The PDK used here is ASAP7 with modified .lib files: the timing, capacitance and power values were changed, while the .lef, .gds and wire RC files are unchanged. All results below are for the modified .lib, and differ from what the original PDK gives.

File: config.mk
export PLATFORM = asap7
export DESIGN_NAME = spi_nor_flash_responder
export DESIGN_NICKNAME = d
export VERILOG_FILES = /design/src/rtl/spi_nor_flash_responder_pkg.sv /design/src/rtl/spi_nor_flash_responder_pin_sync.sv /design/src/rtl/spi_nor_flash_responder.sv
export SDC_FILE = /design/constraint.sdc
export NUM_CORES = 2
export LEC_CHECK = 0
export BC_NLDM_LIB_FILES = /design/modified/asap7sc7p5t_AO_RVT_FF_nldm_211120.lib /design/modified/asap7sc7p5t_INVBUF_RVT_FF_nldm_220122.lib /design/modified/asap7sc7p5t_OA_RVT_FF_nldm_211120.lib /design/modified/asap7sc7p5t_SIMPLE_RVT_FF_nldm_211120.lib /design/modified/asap7sc7p5t_SEQ_RVT_FF_nldm_220123.lib
export BUFFER_PORTS_ARGS = -buffer_cell BUFx4_ASAP7_75t_R
export CORE_ASPECT_RATIO = 1.4
export CORE_UTILIZATION = 25
export CORNER = BC
export DETAILED_ROUTE_END_ITERATION = 16
export GPL_ROUTABILITY_DRIVEN = 1
export PLACE_DENSITY_LB_ADDON = 0.08
export RECOVER_POWER = 25
export SLEW_MARGIN = 30
export SYNTH_ARGS = -nofsm -noshare
export SYNTH_HDL_FRONTEND = slang
export SYNTH_HIERARCHICAL = 1
export SYNTH_MINIMUM_KEEP_SIZE = 0
export SYNTH_SLANG_ARGS = --single-unit
File: constraint.sdc
# times in ps, capacitances in fF
create_clock -name crystalClk -period 540 [get_ports crystalClk]
set_clock_uncertainty 5 [all_clocks]
set_input_delay 54 -clock crystalClk [delete_from_list [all_inputs] [get_ports crystalClk]]
set_output_delay 54 -clock crystalClk [all_outputs]
set_load 2 [all_outputs]
File: src/rtl/spi_nor_flash_responder_pkg.sv
// Shared definitions for the SPI NOR flash responder.
// Holds the opcode set (common with the serial controller), FSM state
// encodings and status register bit positions.
package spi_nor_flash_responder_pkg;

   localparam logic [7:0] OP_RSTEN = 8'h66;
   localparam logic [7:0] OP_RST   = 8'h99;
   localparam logic [7:0] OP_WREN  = 8'h06;
   localparam logic [7:0] OP_RDSR  = 8'h05;
   localparam logic [7:0] OP_RDCR  = 8'h35;
   localparam logic [7:0] OP_RDID  = 8'h9F;
   localparam logic [7:0] OP_PP    = 8'h02;
   localparam logic [7:0] OP_READ  = 8'h03;

   localparam logic [2:0] ST_IDLE     = 3'd0;
   localparam logic [2:0] ST_CMD      = 3'd1;
   localparam logic [2:0] ST_ADDR     = 3'd2;
   localparam logic [2:0] ST_DATA_OUT = 3'd3;
   localparam logic [2:0] ST_DATA_IN  = 3'd4;
   localparam logic [2:0] ST_IGNORE   = 3'd5;

   localparam int STAT_WIP = 0;
   localparam int STAT_WEL = 1;

   // RDID byte sequence: ID MSB byte first, then zeros once exhausted.
   function automatic logic [7:0] jedec_byte(input logic [23:0] id, input logic [1:0] idx);
      logic [7:0] b;
      case (idx)
         2'd0:    b = id[23:16];
         2'd1:    b = id[15:8];
         2'd2:    b = id[7:0];
         default: b = 8'h00;
      endcase
      return b;
   endfunction

endpackage

File: src/rtl/spi_nor_flash_responder_pin_sync.sv
// Pin conditioning for the SPI responder.
// Two-flop synchronisers on CS_n, MCLK and MOSI, plus single-cycle
// rise/fall pulses on the synchronised MCLK.
// Ports: clk_i, rst_i (sync, active high), cs_n_i/mclk_i/mosi_i raw pins;
//        cs_n_s, mosi_s synchronised levels; mclk_rise/mclk_fall pulses.
module spi_pin_sync (
   input  logic clk_i,
   input  logic rst_i,
   input  logic cs_n_i,
   input  logic mclk_i,
   input  logic mosi_i,
   output logic cs_n_s,
   output logic mclk_rise,
   output logic mclk_fall,
   output logic mosi_s
);

   logic [1:0] cs_q;
   logic [2:0] mclk_q;
   logic [1:0] mosi_q;

   always_ff @(posedge clk_i) begin
      if (rst_i) begin
         cs_q   <= 2'b11;
         mclk_q <= 3'b000;
         mosi_q <= 2'b00;
      end else begin
         cs_q   <= {cs_q[0], cs_n_i};
         mclk_q <= {mclk_q[1:0], mclk_i};
         mosi_q <= {mosi_q[0], mosi_i};
      end
   end

   // MOSI goes through the same depth as MCLK so the sampled bit lines up
   // with the rise pulse.
   assign cs_n_s    = cs_q[1];
   assign mosi_s    = mosi_q[1];
   assign mclk_rise =  mclk_q[1] & ~mclk_q[2];
   assign mclk_fall = ~mclk_q[1] &  mclk_q[2];

endmodule

File: src/rtl/spi_nor_flash_responder.sv
// Behavioural SPI NOR flash target (SPI mode 0) clocked by crystalClk.
// Ports: crystalClk clock, reset (sync, active high), CS_n/MCLK/MOSI from
//        the controller, MISO back to it, status_out = {6'b0, WEL, WIP},
//        cmd_valid one-cycle opcode strobe, cmd_code last opcode (held).
//
// state       | meaning
// ------------+-----------------------------------------------------------
// ST_IDLE     | deselected, waiting for CS_n low
// ST_CMD      | shifting in the opcode byte
// ST_ADDR     | shifting in the 24-bit address (READ/PP)
// ST_DATA_OUT | shifting out RDSR/RDCR/RDID/READ bytes
// ST_DATA_IN  | programming PP data bytes into memory
// ST_IGNORE   | MISO held low until CS_n rises
module spi_nor_flash_responder
   import spi_nor_flash_responder_pkg::*;
#(
   parameter int          ADDR_BITS   = 8,
   parameter logic [23:0] JEDEC_ID    = 24'hEF4017,
   parameter logic [7:0]  CFG_REG     = 8'h02,
   parameter int          PROG_CYCLES = 64
) (
   input  logic       crystalClk,
   input  logic       reset,
   input  logic       CS_n,
   input  logic       MCLK,
   input  logic       MOSI,
   output logic       MISO,
   output logic [7:0] status_out,
   output logic       cmd_valid,
   output logic [7:0] cmd_code
);

   localparam int TW = $clog2(PROG_CYCLES + 1);
   localparam logic [ADDR_BITS-1:0] ADDR_ONE  = {{(ADDR_BITS-1){1'b0}}, 1'b1};
   localparam logic [ADDR_BITS-1:0] PAGE_MASK = (ADDR_BITS >= 8) ? ADDR_BITS'(8'hFF) : '1;

   logic cs_n_s, mclk_rise, mclk_fall, mosi_s;

   spi_pin_sync u_pin_sync (
      .clk_i     (crystalClk),
      .rst_i     (reset),
      .cs_n_i    (CS_n),
      .mclk_i    (MCLK),
      .mosi_i    (MOSI),
      .cs_n_s    (cs_n_s),
      .mclk_rise (mclk_rise),
      .mclk_fall (mclk_fall),
      .mosi_s    (mosi_s)
   );

   logic [2:0]           state_q, state_d;
   logic [2:0]           bit_cnt_q, bit_cnt_d;
   logic [1:0]           byte_cnt_q, byte_cnt_d;
   logic [7:0]           rx_q, rx_d;
   logic [7:0]           tx_q, tx_d;
   logic [ADDR_BITS-1:0] addr_q, addr_d;
   logic                 load_q, load_d;
   logic                 miso_q, miso_d;
   logic                 wel_q, wel_d;
   logic                 wip_q, wip_d;
   logic [TW-1:0]        timer_q, timer_d;
   logic                 armed_q, armed_d;
   logic                 cmd_valid_q, cmd_valid_d;
   logic [7:0]           cmd_code_q, cmd_code_d;

   // Stored inverted so the all-zero power-up content of the array reads as
   // erased FFh; reset never touches it.
   logic [7:0]           mem_inv [0:2**ADDR_BITS-1];
   logic                 mem_we;
   logic [7:0]           mem_wdata_inv;

   logic [7:0]           rx_next;
   logic                 byte_done;
   logic [7:0]           status;

   assign rx_next   = {rx_q[6:0], mosi_s};
   assign byte_done = mclk_rise && (bit_cnt_q == 3'd7);
   always_comb begin
      status = 8'h00;
      status[STAT_WEL] = wel_q;
      status[STAT_WIP] = wip_q;
   end

   always_comb begin
      state_d       = state_q;
      bit_cnt_d     = bit_cnt_q;
      byte_cnt_d    = byte_cnt_q;
      rx_d          = rx_q;
      tx_d          = tx_q;
      addr_d        = addr_q;
      load_d        = 1'b0;
      miso_d        = miso_q;
      wel_d         = wel_q;
      wip_d         = wip_q;
      timer_d       = timer_q;
      armed_d       = armed_q;
      cmd_valid_d   = 1'b0;
      cmd_code_d    = cmd_code_q;
      mem_we        = 1'b0;
      mem_wdata_inv = mem_inv[addr_q] | ~rx_next;

      if (wip_q) begin
         if (timer_q == TW'(1)) begin
            wip_d   = 1'b0;
            wel_d   = 1'b0;
            timer_d = '0;
         end else begin
            timer_d = timer_q - TW'(1);
         end
      end

      // Byte reload one cycle after the completing rise, from the registered
      // address; the following MCLK fall is always later than this.
      if (load_q) begin
         case (cmd_code_q)
            OP_RDSR: tx_d = status;
            OP_RDCR: tx_d = CFG_REG;
            OP_RDID: tx_d = jedec_byte(JEDEC_ID, byte_cnt_q);
            default: tx_d = ~mem_inv[addr_q];
         endcase
      end

      if (cs_n_s) begin
         state_d   = ST_IDLE;
         bit_cnt_d = '0;
         miso_d    = 1'b0;
         if (state_q == ST_DATA_IN && byte_cnt_q != 2'd0) begin
            wip_d   = 1'b1;
            timer_d = TW'(PROG_CYCLES);
         end
      end else begin
         if (mclk_rise) begin
            rx_d      = rx_next;
            bit_cnt_d = bit_cnt_q + 3'd1;
         end
         if (mclk_fall && state_q == ST_DATA_OUT) begin
            miso_d = tx_q[7];
            tx_d   = {tx_q[6:0], 1'b0};
         end
         case (state_q)
            ST_IDLE: begin
               state_d   = ST_CMD;
               bit_cnt_d = '0;
               miso_d    = 1'b0;
            end
            ST_CMD: if (byte_done) begin
               cmd_valid_d = 1'b1;
               cmd_code_d  = rx_next;
               armed_d     = 1'b0;
               byte_cnt_d  = '0;
               state_d     = ST_IGNORE;
               if (!wip_q || rx_next == OP_RDSR) begin
                  case (rx_next)
                     OP_RSTEN: armed_d = 1'b1;
                     OP_RST: if (armed_q) begin
                        wel_d   = 1'b0;
                        wip_d   = 1'b0;
                        timer_d = '0;
                     end
                     OP_WREN: wel_d = 1'b1;
                     OP_RDSR, OP_RDCR, OP_RDID: begin
                        state_d = ST_DATA_OUT;
                        load_d  = 1'b1;
                     end
                     OP_READ, OP_PP: state_d = ST_ADDR;
                     default: state_d = ST_IGNORE;
                  endcase
               end
            end
            ST_ADDR: begin
               if (mclk_rise) addr_d = {addr_q[ADDR_BITS-2:0], mosi_s};
               if (byte_done) begin
                  byte_cnt_d = byte_cnt_q + 2'd1;
                  if (byte_cnt_q == 2'd2) begin
                     byte_cnt_d = '0;
                     if (cmd_code_q == OP_READ) begin
                        state_d = ST_DATA_OUT;
                        load_d  = 1'b1;
                     end else if (wel_q) begin
                        state_d = ST_DATA_IN;
                     end else begin
                        state_d = ST_IGNORE;
                     end
                  end
               end
            end
            ST_DATA_OUT: if (byte_done) begin
               if (byte_cnt_q != 2'd3) byte_cnt_d = byte_cnt_q + 2'd1;
               if (cmd_code_q == OP_READ) addr_d = addr_q + ADDR_ONE;
               load_d = 1'b1;
            end
            ST_DATA_IN: if (byte_done) begin
               mem_we     = 1'b1;
               byte_cnt_d = 2'd1;
               addr_d     = (addr_q & ~PAGE_MASK) | ((addr_q + ADDR_ONE) & PAGE_MASK);
            end
            default: miso_d = 1'b0;
         endcase
      end
   end

   always_ff @(posedge crystalClk) begin
      if (reset) begin
         state_q     <= ST_IDLE;
         bit_cnt_q   <= '0;
         byte_cnt_q  <= '0;
         rx_q        <= '0;
         tx_q        <= '0;
         addr_q      <= '0;
         load_q      <= 1'b0;
         miso_q      <= 1'b0;
         wel_q       <= 1'b0;
         wip_q       <= 1'b0;
         timer_q     <= '0;
         armed_q     <= 1'b0;
         cmd_valid_q <= 1'b0;
         cmd_code_q  <= '0;
      end else begin
         state_q     <= state_d;
         bit_cnt_q   <= bit_cnt_d;
         byte_cnt_q  <= byte_cnt_d;
         rx_q        <= rx_d;
         tx_q        <= tx_d;
         addr_q      <= addr_d;
         load_q      <= load_d;
         miso_q      <= miso_d;
         wel_q       <= wel_d;
         wip_q       <= wip_d;
         timer_q     <= timer_d;
         armed_q     <= armed_d;
         cmd_valid_q <= cmd_valid_d;
         cmd_code_q  <= cmd_code_d;
      end
   end

   always_ff @(posedge crystalClk) begin
      if (mem_we && !reset) mem_inv[addr_q] <= mem_wdata_inv;
   end

   assign MISO       = miso_q;
   assign status_out = status;
   assign cmd_valid  = cmd_valid_q;
   assign cmd_code   = cmd_code_q;

endmodule

File: asap7_excerpts/config.mk
# Some lines of asap7/config.mk
# A value set with ?= is a default, which the design's own settings replace.
export DONT_USE_CELLS          = *x1p*_ASAP7* *xp*_ASAP7*
export DONT_USE_CELLS          += SDF* ICG*
export PLACE_DENSITY ?= 0.60
export MIN_ROUTING_LAYER       ?= M2
export MIN_CLK_ROUTING_LAYER   ?= M4
export MAX_ROUTING_LAYER       ?= M7
File: asap7_excerpts/tech.lef
# Some lines of asap7/lef/asap7_tech_1x_201209.lef
LAYER M1
  TYPE ROUTING ;
  DIRECTION VERTICAL ;
  PITCH 0.036 ;
  WIDTH 0.018 ;
END M1
LAYER M2
  TYPE ROUTING ;
  DIRECTION HORIZONTAL ;
  WIDTH 0.018 ;
  PITCH 0.045 0.036 ;
END M2
LAYER M3
  TYPE ROUTING ;
  DIRECTION VERTICAL ;
  PITCH 0.036 ;
  WIDTH 0.018 ;
END M3
LAYER M4
  TYPE ROUTING ;
  DIRECTION HORIZONTAL ;
  PITCH 0.048 ;
  WIDTH 0.024 ;
END M4
LAYER M5
  TYPE ROUTING ;
  DIRECTION VERTICAL ;
  PITCH 0.048 ;
  WIDTH 0.024 ;
END M5
LAYER M6
  TYPE ROUTING ;
  DIRECTION HORIZONTAL ;
  PITCH 0.064 ;
  WIDTH 0.032 ;
END M6
LAYER M7
  TYPE ROUTING ;
  DIRECTION VERTICAL ;
  PITCH 0.064 ;
  WIDTH 0.032 ;
  TYPE ROUTING ;
  DIRECTION VERTICAL ;
END M7
# Some lines of asap7/lef/asap7sc7p5t_28_R_1x_220121a.lef
SITE asap7sc7p5t
  CLASS CORE ;
  SIZE 0.054 BY 0.270 ;
END asap7sc7p5t
File: asap7_excerpts/setRC.tcl
# Some lines of asap7/setRC.tcl
# Resistance in kohm and capacitance in fF, per um of wire. Final timing uses extracted values instead.
set_layer_rc -layer M2 -resistance 4.62311E-02 -capacitance 1.84542E-01
set_layer_rc -layer M3 -resistance 3.63251E-02 -capacitance 1.53955E-01
set_layer_rc -layer M4 -resistance 2.03083E-02 -capacitance 1.89434E-01
set_layer_rc -layer M5 -resistance 1.93005E-02 -capacitance 1.71593E-01
set_layer_rc -layer M6 -resistance 1.18619E-02 -capacitance 1.76146E-01
set_layer_rc -layer M7 -resistance 1.25311E-02 -capacitance 1.47030E-01
set_wire_rc -signal -resistance 3.23151E-02 -capacitance 1.73323E-01
set_wire_rc -clock -resistance 5.13971E-02 -capacitance 1.44549E-01
File: asap7_excerpts/modified/cells.lib
/* modified .lib (not the original values) */
/* Excerpt of the modified library that the flow read. It holds, for a selection of cell families,
   the type with the most total area after synthesis. Some cells of the worst setup path after
   layout are included. Delay tables are given for some arcs of that path, cut to the rows and
   columns near its slews and loads. Of an arc's conditions, only those that set its delay on the
   path are kept. The other tables are samples, cut to their first index points. Units and nominal
   conditions, the same in each file, are given once. Everything else is left out. */
/* /design/modified/asap7sc7p5t_AO_RVT_FF_nldm_211120.lib (modified) */
library (asap7sc7p5t_AO_RVT_FF_nldm_211120) {
  delay_model : table_lookup;
  capacitive_load_unit (1,ff);
  leakage_power_unit : "1pW";
  time_unit : "1ps";
  voltage_unit : "1V";
  nom_voltage : 0.77;
  lu_table_template (delay_template_7x7_x1) {
    variable_1 : input_net_transition;
    variable_2 : total_output_net_capacitance;
  }
  cell (AO21x1_ASAP7_75t_R) {
    area : 0.08748;
    leakage_power () {
      value : 65.6121;
    }
    pin (Y) {
      direction : output;
      function : "(A1 * A2) + (B)";
      timing () {
        related_pin : "A1";
        timing_sense : positive_unate;
        timing_type : combinational;
        cell_rise (delay_template_7x7_x1) {
          index_1 ("5, 10");
          index_2 ("0.72, 1.44, 2.88");
          values ( \
            "12.6747, 15.0129, 19.201", \
            "13.5772, 15.9192, 20.1017" \
          );
        }
      }
    }
    pin (A1) {
      direction : input;
      capacitance : 0.694409;
      rise_capacitance : 0.694409;
      fall_capacitance : 0.684989;
    }
    pin (A2) {
      direction : input;
      capacitance : 0.710274;
      rise_capacitance : 0.710274;
      fall_capacitance : 0.710081;
    }
    pin (B) {
      direction : input;
      capacitance : 0.710599;
      rise_capacitance : 0.702036;
      fall_capacitance : 0.710599;
    }
  }
}
/* /design/modified/asap7sc7p5t_INVBUF_RVT_FF_nldm_220122.lib (modified) */
library (asap7sc7p5t_INVBUF_RVT_FF_nldm_211120) {
  lu_table_template (delay_template_7x7_x1) {
    variable_1 : input_net_transition;
    variable_2 : total_output_net_capacitance;
  }
  cell (BUFx2_ASAP7_75t_R) {
    area : 0.0729;
    leakage_power () {
      value : 55.6663;
    }
    pin (Y) {
      direction : output;
      function : "A";
    }
    pin (A) {
      direction : input;
      capacitance : 0.640517;
      rise_capacitance : 0.640517;
      fall_capacitance : 0.640144;
    }
  }
  cell (BUFx6f_ASAP7_75t_R) {
    area : 0.1458;
    pin (Y) {
      direction : output;
      function : "A";
      timing () {
        related_pin : "A";
        timing_sense : positive_unate;
        timing_type : combinational;
        cell_fall (delay_template_7x7_x1) {
          index_1 ("10, 20, 40, 80, 160");
          index_2 ("5.76, 11.52, 23.04, 46.08, 92.16");
          values ( \
            "11.6876, 13.8411, 17.6257, 24.836, 39.0545", \
            "14.1061, 16.2201, 20.0026, 27.232, 41.4521", \
            "17.6202, 19.8323, 23.6964, 30.951, 45.1689", \
            "22.568, 24.947, 28.9463, 36.2276, 50.4828", \
            "29.5016, 32.0646, 36.2336, 43.5664, 57.7308" \
          );
        }
      }
    }
    pin (A) {
      direction : input;
      capacitance : 1.47981;
      rise_capacitance : 1.47981;
      fall_capacitance : 1.47588;
    }
  }
  cell (INVx1_ASAP7_75t_R) {
    area : 0.04374;
    leakage_power () {
      value : 25.1145;
    }
    pin (Y) {
      direction : output;
      function : "!A";
      timing () {
        related_pin : "A";
        timing_sense : negative_unate;
        timing_type : combinational;
        cell_rise (delay_template_7x7_x1) {
          index_1 ("5, 10");
          index_2 ("0.72, 1.44, 2.88");
          values ( \
            "4.11845, 5.68443, 8.75088", \
            "5.29046, 7.01793, 10.0706" \
          );
        }
      }
    }
    pin (A) {
      direction : input;
      capacitance : 0.806785;
      rise_capacitance : 0.80674;
      fall_capacitance : 0.806785;
    }
  }
}
/* /design/modified/asap7sc7p5t_OA_RVT_FF_nldm_211120.lib (modified) */
library (asap7sc7p5t_OA_RVT_FF_nldm_211120) {
  lu_table_template (delay_template_7x7_x1) {
    variable_1 : input_net_transition;
    variable_2 : total_output_net_capacitance;
  }
  power_lut_template (power_template_7x7_x1) {
    variable_1 : input_transition_time;
    variable_2 : total_output_net_capacitance;
  }
  cell (OA21x2_ASAP7_75t_R) {
    area : 0.10206;
    leakage_power () {
      value : 106.554;
    }
    pin (Y) {
      direction : output;
      function : "(A1 * B) + (A2 * B)";
      timing () {
        related_pin : "B";
        timing_sense : positive_unate;
        timing_type : combinational;
        when : "(A1 * A2)";
        cell_fall (delay_template_7x7_x1) {
          index_1 ("5, 10, 20");
          index_2 ("1.44, 2.88, 5.76");
          values ( \
            "16.8314, 19.6447, 24.5708", \
            "19.0825, 21.861, 26.7922", \
            "23.2101, 26.0389, 30.9903" \
          );
        }
      }
      internal_power () {
        related_pin : "B";
        when : "(!A1 * A2)";
        rise_power (power_template_7x7_x1) {
          index_1 ("5, 10");
          index_2 ("1.44, 2.88");
          values ( \
            "0.278586, 0.291478", \
            "0.271016, 0.283053" \
          );
        }
      }
    }
    pin (A1) {
      direction : input;
      capacitance : 0.674009;
      rise_capacitance : 0.665031;
      fall_capacitance : 0.674009;
    }
    pin (A2) {
      direction : input;
      capacitance : 0.706854;
      rise_capacitance : 0.706854;
      fall_capacitance : 0.706779;
    }
    pin (B) {
      direction : input;
      capacitance : 0.69359;
      rise_capacitance : 0.69359;
      fall_capacitance : 0.685885;
    }
  }
}
/* /design/modified/asap7sc7p5t_SIMPLE_RVT_FF_nldm_211120.lib (modified) */
library (asap7sc7p5t_SIMPLE_RVT_FF_nldm_250407) {
  lu_table_template (delay_template_7x7) {
    variable_1 : input_net_transition;
    variable_2 : total_output_net_capacitance;
  }
  power_lut_template (power_template_7x7) {
    variable_1 : input_transition_time;
    variable_2 : total_output_net_capacitance;
  }
  cell (AND2x2_ASAP7_75t_R) {
    area : 0.08748;
    cell_leakage_power : 70.3699;
    leakage_power () {
      value : 70.3699;
    }
    pin (Y) {
      direction : output;
      function : "(A * B)";
      timing () {
        related_pin : "B";
        timing_sense : positive_unate;
        timing_type : combinational;
        cell_fall (delay_template_7x7) {
          index_1 ("10, 20, 40");
          index_2 ("11.52, 23.04, 46.08");
          values ( \
            "21.7471, 31.9977, 52.3594", \
            "24.1723, 34.4259, 54.8073", \
            "28.0683, 38.3238, 58.7047" \
          );
        }
      }
    }
    pin (A) {
      direction : input;
      capacitance : 0.627735;
      rise_capacitance : 0.627735;
      fall_capacitance : 0.615202;
    }
    pin (B) {
      direction : input;
      capacitance : 0.640482;
      rise_capacitance : 0.639514;
      fall_capacitance : 0.640482;
    }
  }
  cell (NAND2x1_ASAP7_75t_R) {
    area : 0.08748;
    cell_leakage_power : 62.0694;
    leakage_power () {
      value : 62.0694;
    }
    pin (Y) {
      direction : output;
      function : "(!A) + (!B)";
      timing () {
        related_pin : "A";
        timing_sense : negative_unate;
        timing_type : combinational;
        cell_rise (delay_template_7x7) {
          index_1 ("5, 10");
          index_2 ("0.72, 1.44, 2.88");
          values ( \
            "8.53043, 10.7329, 15.0142", \
            "10.3334, 12.549, 16.8595" \
          );
        }
      }
      internal_power () {
        related_pin : "B";
        rise_power (power_template_7x7) {
          index_1 ("5, 10, 20");
          index_2 ("0.72, 1.44");
          values ( \
            "0.424747, 0.464386", \
            "0.387394, 0.421785", \
            "0.374189, 0.394763" \
          );
        }
      }
    }
    pin (A) {
      direction : input;
      capacitance : 1.00345;
      rise_capacitance : 1.00345;
      fall_capacitance : 0.972138;
    }
    pin (B) {
      direction : input;
      capacitance : 1.00491;
      rise_capacitance : 1.00341;
      fall_capacitance : 1.00491;
    }
  }
  cell (NOR2x1_ASAP7_75t_R) {
    area : 0.08748;
    cell_leakage_power : 49.084;
    leakage_power () {
      value : 49.084;
    }
    pin (Y) {
      direction : output;
      function : "(!A * !B)";
      timing () {
        related_pin : "A";
        timing_sense : negative_unate;
        timing_type : combinational;
        cell_rise (delay_template_7x7) {
          index_1 ("5, 10, 20");
          index_2 ("0.72, 1.44, 2.88");
          values ( \
            "5.83477, 7.45926, 10.6366", \
            "6.88282, 8.55916, 11.7524", \
            "8.23304, 10.2317, 13.7799" \
          );
        }
      }
    }
    pin (A) {
      direction : input;
      capacitance : 1.05676;
      rise_capacitance : 1.02117;
      fall_capacitance : 1.05676;
    }
    pin (B) {
      direction : input;
      capacitance : 1.07106;
      rise_capacitance : 1.07106;
      fall_capacitance : 1.06916;
    }
  }
  cell (OR2x2_ASAP7_75t_R) {
    area : 0.08748;
    cell_leakage_power : 149.519;
    leakage_power () {
      value : 149.519;
    }
    pin (Y) {
      direction : output;
      function : "(A) + (B)";
    }
    pin (A) {
      direction : input;
      capacitance : 0.654496;
      rise_capacitance : 0.640123;
      fall_capacitance : 0.654496;
    }
    pin (B) {
      direction : input;
      capacitance : 0.652128;
      rise_capacitance : 0.652128;
      fall_capacitance : 0.651477;
    }
  }
  cell (OR3x1_ASAP7_75t_R) {
    area : 0.08748;
    pin (Y) {
      direction : output;
      function : "(A) + (B) + (C)";
      timing () {
        related_pin : "B";
        timing_sense : positive_unate;
        timing_type : combinational;
        cell_fall (delay_template_7x7) {
          index_1 ("20, 40, 80");
          index_2 ("0.72, 1.44");
          values ( \
            "28.543, 31.7887", \
            "33.0041, 36.3567", \
            "39.9377, 43.4543" \
          );
        }
      }
    }
    pin (A) {
      direction : input;
      capacitance : 0.745212;
      rise_capacitance : 0.745212;
      fall_capacitance : 0.743812;
    }
    pin (B) {
      direction : input;
      capacitance : 0.699033;
      rise_capacitance : 0.685664;
      fall_capacitance : 0.699033;
    }
    pin (C) {
      direction : input;
      capacitance : 0.736746;
      rise_capacitance : 0.721806;
      fall_capacitance : 0.736746;
    }
  }
  cell (TIELOx1_ASAP7_75t_R) {
    area : 0.04374;
    cell_leakage_power : 1.62782;
    leakage_power () {
      value : 1.62782;
    }
    pin (L) {
      direction : output;
      function : "0";
    }
  }
  cell (XNOR2x2_ASAP7_75t_R) {
    area : 0.16038;
    cell_leakage_power : 216.111;
    leakage_power () {
      value : 216.111;
    }
    pin (Y) {
      direction : output;
      function : "(A * B) + (!A * !B)";
      timing () {
        related_pin : "A";
        timing_sense : non_unate;
        timing_type : combinational;
        cell_rise (delay_template_7x7) {
          index_1 ("5, 10, 20");
          index_2 ("1.44, 2.88, 5.76");
          values ( \
            "27.5779, 30.5936, 36.0078", \
            "29.1146, 32.1375, 37.5462", \
            "31.8042, 34.8231, 40.2458" \
          );
        }
      }
    }
    pin (A) {
      direction : input;
      capacitance : 1.20129;
      rise_capacitance : 1.19417;
      fall_capacitance : 1.20129;
    }
    pin (B) {
      direction : input;
      capacitance : 1.12592;
      rise_capacitance : 1.12592;
      fall_capacitance : 1.01922;
    }
  }
}
/* /design/modified/asap7sc7p5t_SEQ_RVT_FF_nldm_220123.lib (modified) */
library (asap7sc7p5t_SEQ_RVT_FF_nldm_220123) {
  lu_table_template (delay_template_7x7) {
    variable_1 : input_net_transition;
    variable_2 : total_output_net_capacitance;
  }
  power_lut_template (passive_power_template_7x1) {
    variable_1 : input_transition_time;
  }
  cell (DFFHQNx1_ASAP7_75t_R) {
    area : 0.2916;
    leakage_power () {
      value : 179.331;
    }
    pin (QN) {
      direction : output;
      function : "IQN";
    }
    pin (CLK) {
      direction : input;
      capacitance : 0.480249;
      rise_capacitance : 0.476053;
      fall_capacitance : 0.480249;
      internal_power () {
        when : "(!D * !QN)";
        fall_power (passive_power_template_7x1) {
          index_1 ("5, 10");
          values ( \
            "0.795632, 0.78921" \
          );
        }
      }
    }
    pin (D) {
      direction : input;
      capacitance : 0.571642;
      rise_capacitance : 0.571642;
      fall_capacitance : 0.569716;
    }
    ff (IQN,IQNN) {
      clocked_on : "CLK";
      next_state : "!D";
    }
  }
  cell (DFFHQNx3_ASAP7_75t_R) {
    area : 0.32076;
    pin (QN) {
      direction : output;
      function : "IQN";
      timing () {
        related_pin : "CLK";
        timing_sense : non_unate;
        timing_type : rising_edge;
        cell_fall (delay_template_7x7) {
          index_1 ("10, 20");
          index_2 ("11.52, 23.04, 46.08, 92.16");
          values ( \
            "57.3418, 68.5573, 87.0853, 120.39", \
            "59.7896, 70.9889, 89.5304, 122.837" \
          );
        }
      }
    }
    pin (CLK) {
      direction : input;
      capacitance : 0.4804;
      rise_capacitance : 0.476571;
      fall_capacitance : 0.4804;
    }
    pin (D) {
      direction : input;
      capacitance : 0.57191;
      rise_capacitance : 0.57191;
      fall_capacitance : 0.569955;
    }
    ff (IQN,IQNN) {
      clocked_on : "CLK";
      next_state : "!D";
    }
  }
}
(results with the modified .lib)
* Cells and area after synthesis, for the excerpt's cell types
Cells by type:
- DFFHQNx1 | count 2115, area of all instances 616.734 um2
- NAND2x1 | count 2488, area of all instances 217.650 um2
- OA21x2 | count 1992, area of all instances 203.304 um2
- BUFx2 | count 908, area of all instances 66.193 um2
- OR2x2 | count 483, area of all instances 42.253 um2
- INVx1 | count 810, area of all instances 35.429 um2
- AND2x2 | count 404, area of all instances 35.342 um2
- AO21x1 | count 389, area of all instances 34.030 um2
- OR3x1 | count 224, area of all instances 19.596 um2
- NOR2x1 | count 65, area of all instances 5.686 um2
- BUFx6f | count 24, area of all instances 3.499 um2
- XNOR2x2 | count 3, area of all instances 0.481 um2
- TIELOx1 | count 1, area of all instances 0.044 um2
- types not in the excerpt (33) | count 1747, area of all instances 214.647 um2
- all cells | count 11653, area of all instances 1494.887 um2

* Cell delays on the worst setup path of the routed design
Loads are pin plus wire capacitance. Wire resistance can move a delay away from a plain table lookup.
Start of the path: path type reg-to-reg, clock arrival at the launching flip-flop 94.0 ps
Arc by arc:
- DFFHQNx3 | arc CLK->QN, edge in and out rise->fall, wire delay to the input 0.0 ps, slew at the input 12.7 ps, fanout 13, load capacitance 24.03 fF, arc delay 66.5 ps, arrival at the output 160.4 ps
- BUFx6f | arc A->Y, edge in and out fall->fall, wire delay to the input 1.9 ps, slew at the input 56.3 ps, fanout 10, load capacitance 14.34 fF, arc delay 21.7 ps, arrival at the output 184.1 ps
- AND2x2 | arc B->Y, edge in and out fall->fall, wire delay to the input 4.2 ps, slew at the input 19.0 ps, fanout 10, load capacitance 15.01 fF, arc delay 21.7 ps, arrival at the output 210.0 ps
- BUFx6f | arc A->Y, edge in and out fall->fall, wire delay to the input 3.6 ps, slew at the input 36.5 ps, fanout 19, load capacitance 34.88 fF, arc delay 18.1 ps, arrival at the output 231.7 ps
- OA211x2 | arc B->Y, edge in and out fall->fall, wire delay to the input 30.3 ps, slew at the input 96.6 ps, fanout 1, load capacitance 0.75 fF, arc delay 68.3 ps, arrival at the output 330.3 ps
- OR4x1 | arc C->Y, edge in and out fall->fall, wire delay to the input 0.1 ps, slew at the input 15.9 ps, fanout 1, load capacitance 2.86 fF, arc delay 43.4 ps, arrival at the output 373.7 ps
- OA211x2 | arc B->Y, edge in and out fall->fall, wire delay to the input 1.0 ps, slew at the input 27.6 ps, fanout 1, load capacitance 4.22 fF, arc delay 50.5 ps, arrival at the output 425.3 ps
- OA211x2 | arc A2->Y, edge in and out fall->fall, wire delay to the input 2.0 ps, slew at the input 26.8 ps, fanout 1, load capacitance 2.47 fF, arc delay 41.0 ps, arrival at the output 468.2 ps
- OA222x2 | arc B1->Y, edge in and out fall->fall, wire delay to the input 0.7 ps, slew at the input 19.1 ps, fanout 3, load capacitance 4.21 fF, arc delay 41.1 ps, arrival at the output 510.1 ps
- BUFx6f | arc A->Y, edge in and out fall->fall, wire delay to the input 0.2 ps, slew at the input 24.4 ps, fanout 11, load capacitance 17.30 fF, arc delay 15.9 ps, arrival at the output 526.2 ps
- BUFx6f | arc A->Y, edge in and out fall->fall, wire delay to the input 7.8 ps, slew at the input 28.9 ps, fanout 20, load capacitance 24.60 fF, arc delay 15.6 ps, arrival at the output 549.6 ps
- OR3x1 | arc B->Y, edge in and out fall->fall, wire delay to the input 19.2 ps, slew at the input 61.6 ps, fanout 1, load capacitance 0.81 fF, arc delay 37.1 ps, arrival at the output 605.9 ps
- OA21x2 | arc B->Y, edge in and out fall->fall, wire delay to the input 0.1 ps, slew at the input 14.1 ps, fanout 1, load capacitance 0.68 fF, arc delay 19.3 ps, arrival at the output 625.3 ps
At the end point: arrival 625.3 ps, data required time 620.2 ps, slack -5.1 ps

(results with the modified .lib)
==> impl_metrics.env <==
export IMPL_syn_to_final_growth_pct=4.142
export IMPL_yosysMostFrequentCell="NAND2x1"
export IMPL_failed_checks="capacitance limit, slew limit, setup timing"
export IMPL_vias=105500
export IMPL_rr_endpoint="mem_inv[181][1]"
export IMPL_cts_buffers=108
export IMPL_final_area_um2=1557
export IMPL_io_pins=23
export IMPL_grt_pass1_wl_mm=71.33
export IMPL_io_buffer_count=16
export IMPL_hold_class="reg2reg"
export IMPL_hp_start="u_pin_sync/cs_q[0]"
export IMPL_status="finished, violations left"
export IMPL_multi_input_area_um2=747.9
export IMPL_htreeDepth=3
export IMPL_fillCellCount=25780
export IMPL_cap_violations=1
export IMPL_pre_cts_ws_ps=-3.213
export IMPL_final_nets=11230
export IMPL_async_flop_share=0
export IMPL_die_h_um=93.49
export IMPL_viasPerCell=8.554
export IMPL_core_um2=5958
export IMPL_final_cell_count_no_fill=12330
export IMPL_clk_latency_ps=98
export IMPL_power_mw=13.27
export IMPL_yosysWarningCount=33
export IMPL_ys_seq_area_frac=0.4126
export IMPL_hold_viol=0
export IMPL_wl_per_cell_um=4.392
export IMPL_synth_cells=11650
export IMPL_worstPathArrival_ps=625
export IMPL_wirelength_mm=54.16
export IMPL_syn_avg_cell_area_um2=0.1283
export IMPL_crit_path_end_kind="register"
export IMPL_worstRegToRegCells=12
export IMPL_cellPowerDensity_nw_per_um2=8523
export IMPL_fp_row_count=338
export IMPL_slew_viol_final=8
export IMPL_grt_pass1_vias=88700
export IMPL_cp_slowest_cell="OA211x2"
export IMPL_rrSetupSlack_ps=-5
export IMPL_synth_area_top_cells="DFFHQNx1 41%, NAND2x1 15%, OA21x2 14%"
export IMPL_start_util=0.2509
export IMPL_cts_tree="built"
export IMPL_min_to="u_pin_sync/cs_q[1]"
export IMPL_synth_largest_area_cell="DFFHQNx1"
export IMPL_synthFlopType="DFFHQNx1"
export IMPL_drc=0
export IMPL_startpoint_type="register"
export IMPL_place_area_um2=1491
export IMPL_grt_ovfl_total=0
export IMPL_antenna_cells=0
export IMPL_drtIter0Drc=1906
export IMPL_synth_top_cell_area_share=0.4126
export IMPL_grt_max_degree=55
export IMPL_setup_ws_ps=-5.112
export IMPL_maxSlewHeadroom=-0.008882
export IMPL_dieArea_um2=6297
export IMPL_ys_seq_elements=2115
export IMPL_fmax_mhz=1834
export IMPL_worst_path_buf_inv=4
export IMPL_crit_chain="BUFx6f > AND2x2 > BUFx6f > OA211x2 > OR4x1 > OA211x2 > OA211x2 > OA222x2 > BUFx6f > BUFx6f > OR3x1 > OA21x2"
export IMPL_dp_hpwl_mm=37.11
export IMPL_ir_worst_vdd_mv=5.769
export IMPL_die_w_um=67.35
export IMPL_gp_congestion=0.5816
export IMPL_track_usage=0.09843
export IMPL_p_leak_nw=1039
export IMPL_cts_path_max_buffers=4
export IMPL_syn_area_um2=1495
export IMPL_rsz0062_at_grt="yes"
export IMPL_worstSetupPathType="reg2reg"
export IMPL_slowest_delay_ps=68
export IMPL_required_ps=620
export IMPL_post_route_min_period_ps=545.1
export IMPL_crit_family="compound AO/OA/AOI/OAI gates"
export IMPL_drive_above_1_share=0.3987
export IMPL_setup_viol=13
export IMPL_cts_sinks=2115
export IMPL_crit_path_max_fanout=20
export IMPL_clk_pin_slew_worst_paths_ps=14
export IMPL_path_common_cell="BUFx6f"
export IMPL_tightest_slew_ps=322.8
export IMPL_route_antenna_remaining_nets=0
export IMPL_fin_setup_tns_ps=-41.33
export IMPL_synth_common_cells="2488 x NAND2x1, 2115 x DFFHQNx1, 1992 x OA21x2"
export IMPL_fin_crit_sh=1.009
export IMPL_regArea_um2=616.9
export IMPL_clk_root_buffer_cell="BUFx24"
export IMPL_holdPathStages=1
export IMPL_yosysUniqueCellTypes=46
export IMPL_place_inst=12080
export IMPL_first_pass_iters=5
-- cell usage in the layout (no fill, tap or decap), drive strengths merged, types with 3 or more instances in the layout --
cell,instances
XNOR2,3
OR5,10
DFFHQN,2115
OAI22,13
OA21,1992
AO211,11
OA22,9
AO222,3
NOR2,65
OR2,484
NAND2,2489
AND4,20
AOI211,114
OA31,5
AO21,390
NAND3,3
AO32,33
AO22,3
AND5,4
AOI21,187
OR4,100
CKINVDC,4
AND2,404
AO33,33
OA211,651
BUF,779
TIELO,6
OA33,47
OAI21,118
AND3,48
AO221,67
OA221,19
INV,857
OR3,224
-- kinds of logic after synthesis --
logic type,count (synthesis),share of synthesized area
AO/OA/AOI/OAI,3698,0.2722
XOR/XNOR,4,0.0004291
buffers and inverters,1982,0.08754
flip-flops,2115,0.4126
other,1,0.00002926
AND/OR/NAND/NOR,3853,0.2273
-- power breakdown --
part,internal [mW],switching [mW]
logic,0.519,0.195
registers,6.47,0.153
clock network,3.66,2.27
total,10.7,2.62
-- sequential cells by signal, summed over array words and instances (netlist names), 2 cells and up, named ones only --
register           count
addr_q                 8
bit_cnt_q              3
byte_cnt_q             2
cmd_code               8
mem_inv             2048
rx_q                   7
state_q                3
timer_q                7
tx_q                   8
u_pin_sync/cs_q        2
u_pin_sync/mclk_q      3
u_pin_sync/mosi_q      2
-- routing by layer --
layer  wire (um)  up-vias  track usage
M4          2769      323      0.01450
M3         28690     4225       0.2237
M2         21820    63170       0.2221
M6             5        2            0
M7             0        -            0
M1             -    37760            -
M5           870        6      0.01109
-- final cells by class --
cell class,instances,share of cell area
inverters,812,0.02290
well taps,1016,0.01903
multi-input cells,7555,0.4804
clock buffers,150,0.03539
tie cells,6,0.0001686
flip-flops and latches,2115,0.3962
clock inverters,49,0.002922
repair buffers,629,0.04299
-- per-stage QoR --
stage | hold slack (ps) | utilization
floorplan | 22.86 | -
global placement | 23.47 | 0.2503
detailed placement | 23.46 | 0.2503
CTS | 3.434 | 0.2608
global route | 25.61 | 0.2613
finish | 23.86 | 0.2613
-- repair_timing --
item                                    4_1_cts  5_1_grt
pin swaps                                     0       18
hold buffers                                 34        0
gates resized for setup                       6       29
setup buffers                                 1       13
hold endpoints to repair                     43        0
cloned                                        0        3
endpoints found under the setup margin      115      289
-- worst register-to-register path: cells and delay by family, from the launching register on --
kind                   cells  stage delay (ps)
DFF                        1               66
AOI/OAI and AO/OA          5              254
and+or+nand+nor            3              126
buffers and inverters      4               85
-- worst max-delay path by stage --
stage | cells past startpoint | endpoint | from | slack, ps
4_1_cts | 15 | mem_inv[2][1] | register | 10
2_1_floorplan | 12 | mem_inv[224][2] | u_pin_sync/mclk_q[1] | 158
5_1_grt | 15 | mem_inv[16][7] | register | -3
3_5_place_dp | 15 | mem_inv[20][7] | register | -3
3_3_place_gp | 15 | mem_inv[20][7] | register | -4
6_report | 12 | mem_inv[181][1] | register | -5
Note: power is estimated with default switching activity, not from simulation.
